File: src/rtl/pio_req_route.sv
// PIO request router: decodes the target demux channel from the first beat of
// each completer request, discards unroutable packets, replicates the latched
// header on every beat and registers the stream through an output/skid pair.
//
// Handshake: a beat moves across an interface on a clock edge where valid and
// ready are both high; valid is never withdrawn, and the payload never changes,
// until that edge.
module pio_req_route #(
    parameter int OUT_CHNL_NUM = 4,
    parameter int SEL_LSB      = 20,
    parameter int PIO_DATA_W   = 64,
    parameter int PIO_HEAD_W   = 132
) (
    input  logic                  clk,
    input  logic                  rst_n,
    input  logic [PIO_DATA_W-1:0] s_axis_req_data,
    input  logic [PIO_HEAD_W-1:0] s_axis_req_head,
    input  logic                  s_axis_req_last,
    input  logic                  s_axis_req_valid,
    output logic                  s_axis_req_ready,
    output logic [PIO_DATA_W-1:0] m_axis_req_data,
    output logic [PIO_HEAD_W-1:0] m_axis_req_head,
    output logic                  m_axis_req_last,
    output logic                  m_axis_req_valid,
    input  logic                  m_axis_req_ready,
    output logic [2:0]            demux_sel,
    output logic [15:0]           drop_cnt
);

    typedef enum logic [1:0] {SOP = 2'd0, FWD = 2'd1, DROP = 2'd2} state_t;

    typedef struct packed {
        logic [PIO_DATA_W-1:0] data;
        logic [PIO_HEAD_W-1:0] head;
        logic                  last;
        logic [2:0]            sel;
    } beat_t;

    localparam logic [3:0] CHNL_LIM = 4'(OUT_CHNL_NUM);

    state_t                state_q, state_d;
    logic [PIO_HEAD_W-1:0] hdr_q;
    logic [2:0]            sel_q;
    beat_t                 o_q, s_q, in_beat;
    logic                  o_vld, s_vld;

    logic [2:0]            bar_id;
    logic [1:0]            sel_field;
    logic [2:0]            dec_sel;
    logic                  routable;
    logic                  in_acc;
    logic                  fwd;
    logic                  drop_first;
    logic [PIO_HEAD_W-1:0] beat_head;
    logic [2:0]            beat_sel;

    // Channel decode of the raw input header; only meaningful on a first beat.
    always_comb begin
        bar_id    = s_axis_req_head[130:128];
        sel_field = s_axis_req_head[96+SEL_LSB +: 2];
        dec_sel   = 3'd0;
        if (bar_id == 3'd2) begin
            dec_sel = 3'd1 + {1'b0, sel_field};
        end
        routable = ((bar_id == 3'd0) || (bar_id == 3'd2)) && ({1'b0, dec_sel} < CHNL_LIM);
    end

    // Skid register full blocks input, except while discarding a packet.
    assign s_axis_req_ready = (state_q == DROP) | ~s_vld;
    assign in_acc           = s_axis_req_valid & s_axis_req_ready;

    // Packet-framing FSM: next state and per-beat forward/discard decision.
    always_comb begin
        state_d    = state_q;
        fwd        = 1'b0;
        drop_first = 1'b0;
        beat_head  = hdr_q;
        beat_sel   = sel_q;
        case (state_q)
            SOP: begin
                if (in_acc) begin
                    beat_head = s_axis_req_head;
                    beat_sel  = dec_sel;
                    if (routable) begin
                        fwd = 1'b1;
                        if (!s_axis_req_last) state_d = FWD;
                    end else begin
                        drop_first = 1'b1;
                        if (!s_axis_req_last) state_d = DROP;
                    end
                end
            end
            FWD: begin
                if (in_acc) begin
                    fwd = 1'b1;
                    if (s_axis_req_last) state_d = SOP;
                end
            end
            DROP: begin
                if (in_acc && s_axis_req_last) state_d = SOP;
            end
            default: state_d = SOP;
        endcase
    end

    assign in_beat = '{data: s_axis_req_data, head: beat_head,
                       last: s_axis_req_last, sel: beat_sel};

    // FSM state register.
    always_ff @(posedge clk or negedge rst_n) begin
        if (!rst_n) state_q <= SOP;
        else        state_q <= state_d;
    end

    // Header and channel latched from the first beat of a routable packet.
    always_ff @(posedge clk or negedge rst_n) begin
        if (!rst_n) begin
            hdr_q <= '0;
            sel_q <= 3'd0;
        end else if (state_q == SOP && in_acc && routable) begin
            hdr_q <= s_axis_req_head;
            sel_q <= dec_sel;
        end
    end

    // Output/skid pair: O feeds the demux, S catches a beat while O is stalled.
    always_ff @(posedge clk or negedge rst_n) begin
        if (!rst_n) begin
            o_q   <= '0;
            s_q   <= '0;
            o_vld <= 1'b0;
            s_vld <= 1'b0;
        end else if (!o_vld || m_axis_req_ready) begin
            if (s_vld) begin
                o_q   <= s_q;
                o_vld <= 1'b1;
                s_vld <= fwd;
                if (fwd) s_q <= in_beat;
            end else if (fwd) begin
                o_q   <= in_beat;
                o_vld <= 1'b1;
            end else begin
                o_vld <= 1'b0;
            end
        end else if (fwd) begin
            s_q   <= in_beat;
            s_vld <= 1'b1;
        end
    end

    // Saturating count of discarded packets, bumped on their first beat.
    always_ff @(posedge clk or negedge rst_n) begin
        if (!rst_n)                                drop_cnt <= 16'd0;
        else if (drop_first && drop_cnt != 16'hFFFF) drop_cnt <= drop_cnt + 16'd1;
    end

    assign m_axis_req_data  = o_q.data;
    assign m_axis_req_head  = o_q.head;
    assign m_axis_req_last  = o_q.last;
    assign m_axis_req_valid = o_vld;
    assign demux_sel        = o_q.sel;

endmodule

File: config.mk
export PLATFORM = asap7
export DESIGN_NAME = pio_req_route
export DESIGN_NICKNAME = d
export VERILOG_FILES = /design/src/rtl/pio_req_route.sv
export SDC_FILE = /design/constraint.sdc
export NUM_CORES = 1
export LEC_CHECK = 0
export BUFFER_PORTS_ARGS = -buffer_cell BUFx4_ASAP7_75t_R
export CAP_MARGIN = 10
export CORE_UTILIZATION = 53
export CORNER = WC
export CTS_CLUSTER_SIZE = 40
export DETAILED_ROUTE_END_ITERATION = 6
export GPL_TIMING_DRIVEN = 0
export PLACE_DENSITY = 0.79
export SYNTH_ARGS = -nofsm -noshare
export SYNTH_HDL_FRONTEND = slang
export SYNTH_SLANG_ARGS = --single-unit
File: constraint.sdc
# times in ps, capacitances in fF
create_clock -name clk -period 450 [get_ports clk]
set_clock_uncertainty 20 [all_clocks]
set_input_delay 22.5 -clock clk [delete_from_list [all_inputs] [get_ports clk]]
set_output_delay 22.5 -clock clk [all_outputs]
set_load 1 [all_outputs]
After elaboration in Yosys (flattened, before gate mapping)
Index checks and enable logic that the tools add are counted.

storage, ports and cells
  word-level logic and storage cells = 74
  register bits = 555
  output and inout bits = 218
  input port bits = 201

operators by class
  eq/ne operators = 10
  add/sub/neg operators = 2
  multiplexer cells = 30
  reductions and logical operators = 14
  bitwise operators = 3
  $lt $le $gt $ge = 1

operators with widths
  kind                                                  count
  two-way mux 200 bit                                   5
  two-way mux 132 bit                                   2
  adder 16 x 1 -> 16 bit (second input constant)        1
  != test 16 bit (second input constant)                1
  two-way mux 2 bit                                     7
  two-way mux 1 bit                                     11
  != test 2 bit (second input constant)                 5
  two-way mux 3 bit                                     3
  one-hot mux 2 bit (3 select lines)                    1
  logical AND 1 bit                                     5
  AND reduction 5 bit                                   1
  nonzero test 2 bit                                    2
  adder 1 x 2 -> 3 bit (first input constant)           1
  equality test 3 x 2 -> 1 bit (second input constant)  1
  logical NOT 3 bit                                     1
  less-than comparator 3 bit (second input constant)    1
  equality test 2 x 1 -> 1 bit (second input constant)  1
  equality test 2 bit (second input constant)           1
  logical NOT 2 bit                                     1
  logical OR 1 bit                                      2
  != test 2 x 1 -> 1 bit (second input constant)        1
  one-hot mux 1 bit (2 select lines)                    1
  AND reduction 2 bit                                   1
  AND 1 bit                                             1
  other kinds (3)                                       3

Longest topological paths before layout
Gate-level depths: netlist (run 1).

  word-level depth = 10
  mapped depth = 9

Least setup slack after synthesis (run 1)
No wires, ideal clock.

  kind = register -> register
  from = reg drop_cnt[6]
  to = reg drop_cnt[7]
  data arrival time = 419.5 ps
  path slack = -27.2 ps
  library setup time = 37.7 ps
  data required time = 392.3 ps
  period minus slack after synthesis = 477.2 ps
  path buffers = 1
  stages on the path, launching flop included = 7
  cells stage by stage = DFFASRHQNx1 -> OR4x1 -> OR5x1 -> NOR2x2 -> BUFx4f -> OR3x1 -> XNOR2x1

on the way
  cells in the longest elaborated chain, start to end = 2

ends and longest elaborated chain
  item                                                            RTL line  text
  from (decl)                                                     27        output logic [15:0] drop_cnt
  from (signal assigned)                                          154       else if (drop_first && drop_cnt != 16'hFFFF) drop_cnt <= drop_cnt + 16'd1;
  branches (longest 2 deep; another with adder 16 x 1 -> 16 bit)  n/a

Parallel ways; which one is timed is not known.
A chain may end at the register's enable or synchronous reset.

Worst setup path after layout (run 1)
  from = reg s_vld
  to = reg o_q, in the netlist m_axis_req_head[46]

on the way
  cells in the longest elaborated chain, start to end = 7

ends and longest elaborated chain
  item                                                                       RTL line  text
  from (decl)                                                                45        logic o_vld, s_vld;
  from (signal assigned)                                                     137       s_vld <= fwd;
  NOT 1 bit                                                                  69        assign s_axis_req_ready = (state_q == DROP) | ~s_vld;
  OR 1 bit                                                                   69
  AND 1 bit                                                                  70        assign in_acc = s_axis_req_valid & s_axis_req_ready;
  two-way mux 1 bit (tied with other cells)                                  94        if (in_acc) begin
  one-hot mux 1 bit (2 select lines) or two-way mux 132 bit (tied branches)  79        case (state_q)
  nonzero test 2 bit (no line) or two-way mux 200 bit (tied branches)        n/a
  AND reduction 2 bit (no line) or two-way mux 200 bit (tied branches)       n/a
  to (signal assigned)                                                       135       o_q <= s_q;
  to (signal assigned)                                                       140       o_q <= in_beat;
  to (decl)                                                                  44        beat_t o_q, s_q, in_beat;

Parallel ways exist; a longest one is shown, timed or not. The select of a mux whose other input is x is not followed.

==> results of run 1 <==
what timing repair did:
item / in CTS / in global routing
gates cloned: 3 / 8
pin swaps: 7 / 5
hold buffers: 796 / 110
hold endpoints to repair: 787 / 64
setup buffers: 19 / 7
endpoints found under the setup margin: 547 / 537
cell type report:
type,count,area share (%)
Tap cell,253,1.29
Clock buffer,44,2.04
Multi-Input combinational cell,1673,29.3
Inverter,225,1.73
Buffer,209,4.07
Tie cell,555,4.25
Sequential cell,555,36.9
Clock inverter,10,0.143
Timing Repair Buffer,1366,20.3
cell families (layout without fill, tap and decap cells):
| group | Yosys count | count (layout) | synth area share (%) |
|---|---|---|---|
| xor gates and xnor gates | 11 | 11 | 0.450 |
| AOI/OAI and AO/OA | 1014 | 1014 | 26.3 |
| DFF | 555 | 555 | 52.4 |
| buffers and inverters | 435 | 1854 | 6.60 |
| other | 1 | 555 | 0.0109 |
| and+or+nand+nor | 648 | 648 | 14.2 |
registers in the layout, summed over array words and instances (netlist names):
signal	flops
s_vld	1
m_axis_req_last	1
m_axis_req_head	132
hdr_q	132
state_q	2
s_q	200
m_axis_req_data	64
drop_cnt	16
demux_sel	3
sel_q	3
m_axis_req_valid	1
worst register-to-register path: stages, from the launching register on:
cell and delay [ps]:
DFFASRHQNx1 90, BUFx6f 35, AND4x1 49, BUFx6f 39
BUFx12f 35, BUFx12f 52, NAND2x2 18, OA211x2 55
AO21x1 42, AOI21x1 22
per-layer routing:
metal | track usage [%] | vias up | part of all wire (%) | wire length [um]
M1 | - | 12251 | - | -
M2 | 34.5 | 19062 | 30 | 3550
M3 | 31.9 | 3289 | 52 | 6070
M4 | 3.46 | 367 | 14 | 1700
M5 | 2.90 | 2 | 3.5 | 416
M6 | 0 | 0 | 0 | 0
M7 | 0 | - | 0 | 0
worst paths after layout:
kind,from,end
max reg2reg,s_vld,m_axis_req_head[46]
max in group asynchronous,rst_n,m_axis_req_head[50]
min in group asynchronous,rst_n,m_axis_req_head[104]
max,s_vld,m_axis_req_head[46]
min reg2reg,s_q[93],s_q[93]
min,s_axis_req_data[7],s_q[143]
power by group:
part | switching (W) | internal [W] | total (W) | leakage, nW
logic | 0.00106 | 0.00141 | 0.00248 | 4380
registers | 0.000394 | 0.00198 | 0.00238 | 1430
clock network | 0.000400 | 0.000435 | 0.000835 | 262
total | 0.00186 | 0.00383 | 0.00569 | 6080
cells in the mapped netlist, types with 2 or more instances:
cell	n
DFFASRHQNx1	555
AO21x1	396
NOR2x1	268
AOI21x1	267
OA211x2	267
INVx1	225
BUFx2	176
AND2x2	141
NAND2x1	136
OA21x2	70
OR2x2	66
BUFx3	19
OR3x1	16
BUFx6f	14
OAI21x1	13
OR4x1	9
XNOR2x2	7
AND3x1	5
XNOR2x1	3
AND4x1	2
metrics by stage:
| step | std cells | util, % | total power [W] | setup WS (ps) | instance area [um2] |
|---|---|---|---|---|---|
| after global placement | 3889 | 63.6 | 0.00457 | -560 | 476 |
| after floorplan | 3218 | - | 0.00390 | -24.2 | 426 |
| after global routing | 4890 | 76.2 | 0.00585 | -51.0 | 571 |
| after detailed placement | 3895 | 63.9 | 0.00458 | -77.6 | 479 |
| after CTS | 4767 | 74.1 | 0.00554 | -28.9 | 555 |
| final | 4890 | 76.2 | 0.00569 | -43.8 | 571 |
==> impl_metrics.py, run 1 <==
metrics = {
    "synthesis": {
        "synth.top_cell.area_share_pct": 52.4,
        "seq_area_frac_synth_pct": 52.4,
        "synth-async-reset-ratio_pct": 100,
        "synth.avg_cell_area_um2": 0.151,
        "ys.warnings.count": 1,
        "synthesis.area_um2": 402,
        "synthFlopType": "DFFASRHQNx1",
        "ys_ff_latch": 555,
        "synth_largest_area_cell": "DFFASRHQNx1",
        "syn-instance-count": 2664,
        "ys_types": 29,
        "synthTopCellsByArea": "DFFASRHQNx1, AO21x1, AOI21x1",
    },
    "cells_and_area": {
        "syn2layout_area_growth_pct": 42.1,
        "seq_area_um2": 210,
        "final_common_cell": "BUFx2",
        "diodes": 0,
        "drive_gt1_share_pct": 48.1,
        "fin_nets": 4817,
        "multi_input_area_um2": 167,
        "layout_common_cells": "BUFx2, DFFASRHQNx1, TIEHIx1, BUFx4, AO21x1",
        "filler_cell_count": 3173,
    },
    "detailed_routing": {
        "via_per_inst": 7.15,
        "dr_total_vias": 34971,
        "drc": 0,
        "drtIter0Drc": 912,
        "ant_nets": 0,
        "drt-total-wl_mm": 11.7,
        "wire_per_inst_um": 2.40,
        "first_pass_iters": 6,
    },
    "critical_path": {
        "worstSetupPathType": "reg2reg",
        "cp.required_ps": 538,
        "cp_num_cells": 9,
        "crit_path_end_kind": "flop",
        "worstSetupStartpointType": "flop",
        "rr_worst_depth": 9,
        "rrSetupSlack_ps": -44,
        "crit_chain": "BUFx6f -> AND4x1 -> BUFx6f -> BUFx12f -> BUFx12f -> NAND2x2 -> OA211x2 -> AO21x1 -> AOI21x1",
        "crit_arrival_ps": 582,
        "cp_slowest_cell": "DFFASRHQNx1",
        "path_buf_inv": 4,
        "crit_family": "buffers and inverters",
        "cpPeakStageDelay_ps": 90,
        "cp_max_fo": 8,
    },
    "global_route": {
        "grt_remaining_overflow": 0,
        "first_global_vias": 30814,
        "grt_pass1_wl_mm": 16.7,
        "grt_start_max_net_pins": 99,
        "grt_usage_pct": 14.9,
    },
    "run": {
        "maxCapViolCount": 0,
    },
    "hold_path": {
        "min_path_type": "in2reg",
        "min_path_cells": 6,
    },
    "power_and_ir_drop": {
        "vdd_drop_max_mv": 9.98,
        "power_density_mw_per_mm2": 9970,
        "p_leak_nw": 6080,
    },
    "floorplanning": {
        "core_area_um2": 750,
        "std_cell_rows": 101,
        "die_x_um": 29.5,
        "die_area_um2": 872,
        "die_y_um": 29.5,
        "initial_utilization_pct": 53.6,
        "io_pins": 419,
    },
    "clock_tree": {
        "clockRootBuffer": "BUFx8",
        "cts_tree": "done",
        "clk_pin_slew_ps": 27,
        "cts_made_buffers": 31,
        "clock_path_buffers": 3,
        "cts_sinks": 555,
        "cts.htree.levels": 1,
        "clk_latency_ps": 151,
    },
    "timing": {
        "finalCriticalPeriod_ps": 494,
        "timing.fmax_mhz": 2030,
        "slew_headroom_pct": 27.3,
        "worst_pin_slew_ps": 233,
        "fin_hold_ws_ps": 4.30,
        "slew_violations": 0,
        "finalWorstSetupSlack_ps": -43.8,
        "finalSetupViolCount": 501,
        "period_share_pct": 110,
        "hold_viol": 0,
        "rsz0062_at_grt": "yes",
        "tns_ps": -8070,
    },
    "outcome": {
        "violations": "setup timing",
        "status": "finished, violations left",
    },
    "place": {
        "portBuffers": 418,
        "gp_congestion": 0.571,
        "hpwlAfterDp_mm": 7.09,
    },
}
Note: power is estimated with default switching activity, not from simulation.
==> inputs of run 2 (changes only) <==
Settings changed: CORE_UTILIZATION 53 to 45, CTS_BUF_LIST set to BUFx2_ASAP7_75t_R BUFx4_ASAP7_75t_R BUFx8_ASAP7_75t_R, PLACE_DENSITY 0.79 to 0.66.
Clock period 450 ps to 540 ps, I/O delays scaled along.
==> impl_metrics.py, run 2 (synthesis gave the netlist of run 1 again) <==
metrics = {
    "place": {
        "gp_congestion": 0.585,
        "portBuffers": 418,
        "hpwlAfterDp_mm": 7.44,
    },
    "clock_tree": {
        "cts_sinks": 555,
        "cts.htree.levels": 3,
        "clockRootBuffer": "BUFx8",
        "cts_tree": "done",
        "clk_latency_ps": 129,
        "clk_pin_slew_ps": 22,
        "clock_path_buffers": 3,
        "cts_made_buffers": 73,
    },
    "timing": {
        "worst_pin_slew_ps": 238,
        "timing.fmax_mhz": 1900,
        "period_share_pct": 97.4,
        "finalCriticalPeriod_ps": 526,
        "slew_violations": 0,
        "fin_hold_ws_ps": 9.15,
        "rsz0062_at_grt": "no",
        "finalSetupViolCount": 0,
        "slew_headroom_pct": 25.7,
        "hold_viol": 0,
    },
    "global_route": {
        "grt_remaining_overflow": 0,
        "first_global_vias": 30269,
        "grtUsagem2_pct": 30.5,
        "grt_pass1_wl_mm": 16.6,
        "gr-usage-m3_pct": 26.2,
        "grt_busiest_layer": "M2",
        "grt_start_max_net_pins": 93,
        "grt_usage_pct": 12.8,
        "use_m4_pct": 3.32,
    },
    "critical_path": {
        "worstSetupStartpointType": "flop",
        "timing.rr.end": "hdr_q[24]",
        "rrSetupSlack_ps": 14,
        "regToRegStartpoint": "s_vld",
        "worstSetupPathType": "reg2reg",
        "rr_worst_depth": 8,
        "cp_max_fo": 10,
        "crit_arrival_ps": 600,
        "crit_path_end_kind": "flop",
        "cp.required_ps": 614,
    },
    "cells_and_area": {
        "filler_cell_count": 4799,
        "drive_gt1_share_pct": 46.0,
        "layout_common_cells": "BUFx2, DFFASRHQNx1, TIEHIx1, BUFx4, AO21x1",
        "final_common_cell": "BUFx2",
        "diodes": 0,
        "seq_area_um2": 210,
        "fin_nets": 4695,
        "syn2layout_area_growth_pct": 38.1,
        "largest_register": "s_q",
        "multi_input_area_um2": 165,
        "postLayoutCoreUtil_pct": 62.7,
        "largest_reg_flops": 200,
    },
    "floorplanning": {
        "die_area_mm2": 0.00102,
        "io_pins": 419,
        "die_y_um": 31.9,
        "std_cell_rows": 110,
        "initial_utilization_pct": 45.4,
        "die_x_um": 31.9,
        "core_area_um2": 885,
    },
    "hold_path": {
        "hold_start": "s_axis_req_data[63]",
        "hold_end": "s_q[199]",
        "min_path_cells": 5,
        "min_path_type": "in2reg",
    },
    "detailed_routing": {
        "drc": 0,
        "ant_nets": 0,
        "drt-total-wl_mm": 10.8,
        "dr_total_vias": 32792,
        "drtIter0Drc": 770,
        "first_pass_iters": 4,
        "wire_per_inst_um": 2.25,
        "via_per_inst": 6.80,
    },
    "power_and_ir_drop": {
        "power_density_mw_per_mm2": 8800,
        "p_leak_nw": 5630,
        "vdd_drop_max_mv": 2.56,
    },
    "run": {
        "maxCapViolCount": 0,
    },
    "outcome": {
        "status": "finished, final reports clean",
    },
}
run 2: timing repair:
item / 4_1_cts / 5_1_grt
hold buffers: 771 / 5
hold endpoints to repair: 884 / 5
cloned: 0 / 0
setup buffers: 0 / 1
endpoints found under the setup margin: 1 / 174
run 2: final cells by class:
class,instances,area share [%]
Multi-Input combinational cell,1673,29.7
Sequential cell,555,37.9
Clock buffer,114,3.17
Clock inverter,10,0.118
Tap cell,276,1.45
Timing Repair Buffer,1202,18.5
Inverter,225,1.77
Buffer,209,3.01
Tie cell,555,4.38
run 2: where the power goes:
group          switching (W)  leakage [nW]  total, W  internal [W]
sequential          0.000315          1430   0.00197       0.00165
combinational       0.000854          3870   0.00208       0.00123
clock               0.000348           331  0.000829      0.000481
run 2: how the worst max path moves through the flow:
stage	start	endpoint	slack (ps)	cells past startpoint
finish	s_vld	hdr_q[24]	14	8
global route	s_vld	hdr_q[20]	1	8
CTS	state_q[1]	hdr_q[4]	5	7
detailed placement	state_q[1]	s_q[130]	13	7
global placement	rst_n	s_q[42]	-485	1
floorplan	drop_cnt[6]	drop_cnt[7]	63	6
run 2: routing by layer:
| metal | wire [um] | share of wire [%] | up-vias |
|---|---|---|---|
| M7 | 0 | 0 | - |
| M6 | 0 | 0 | 0 |
| M5 | 371 | 3.4 | 2 |
| M4 | 1280 | 12 | 352 |
| M3 | 5320 | 49 | 2259 |
| M2 | 3880 | 36 | 18141 |
| M1 | - | - | 12038 |
run 2: worst max-delay path, cell delays in order, from the launching register on:
cell and delay, ps:
DFFASRHQNx1 86, BUFx6f 38, AND4x1 44, BUFx3 38
AND2x2 47, BUFx2 70, BUFx2 72, AO21x1 40
BUFx2 27
run 2: metrics by stage:
stage | setup TNS, ps | area [um2] | power (W) | instances | worst slack, ps
after floorplan | 0 | 426 | 0.00325 | 3218 | 62.8
after global placement | -242136 | 477 | 0.00382 | 3912 | -485
after detailed placement | 0 | 480 | 0.00382 | 3919 | 12.7
after CTS | 0 | 554 | 0.00488 | 4813 | 4.65
after global routing | 0 | 555 | 0.00506 | 4819 | 1.40
final | 0 | 555 | 0.00488 | 4819 | 14.3
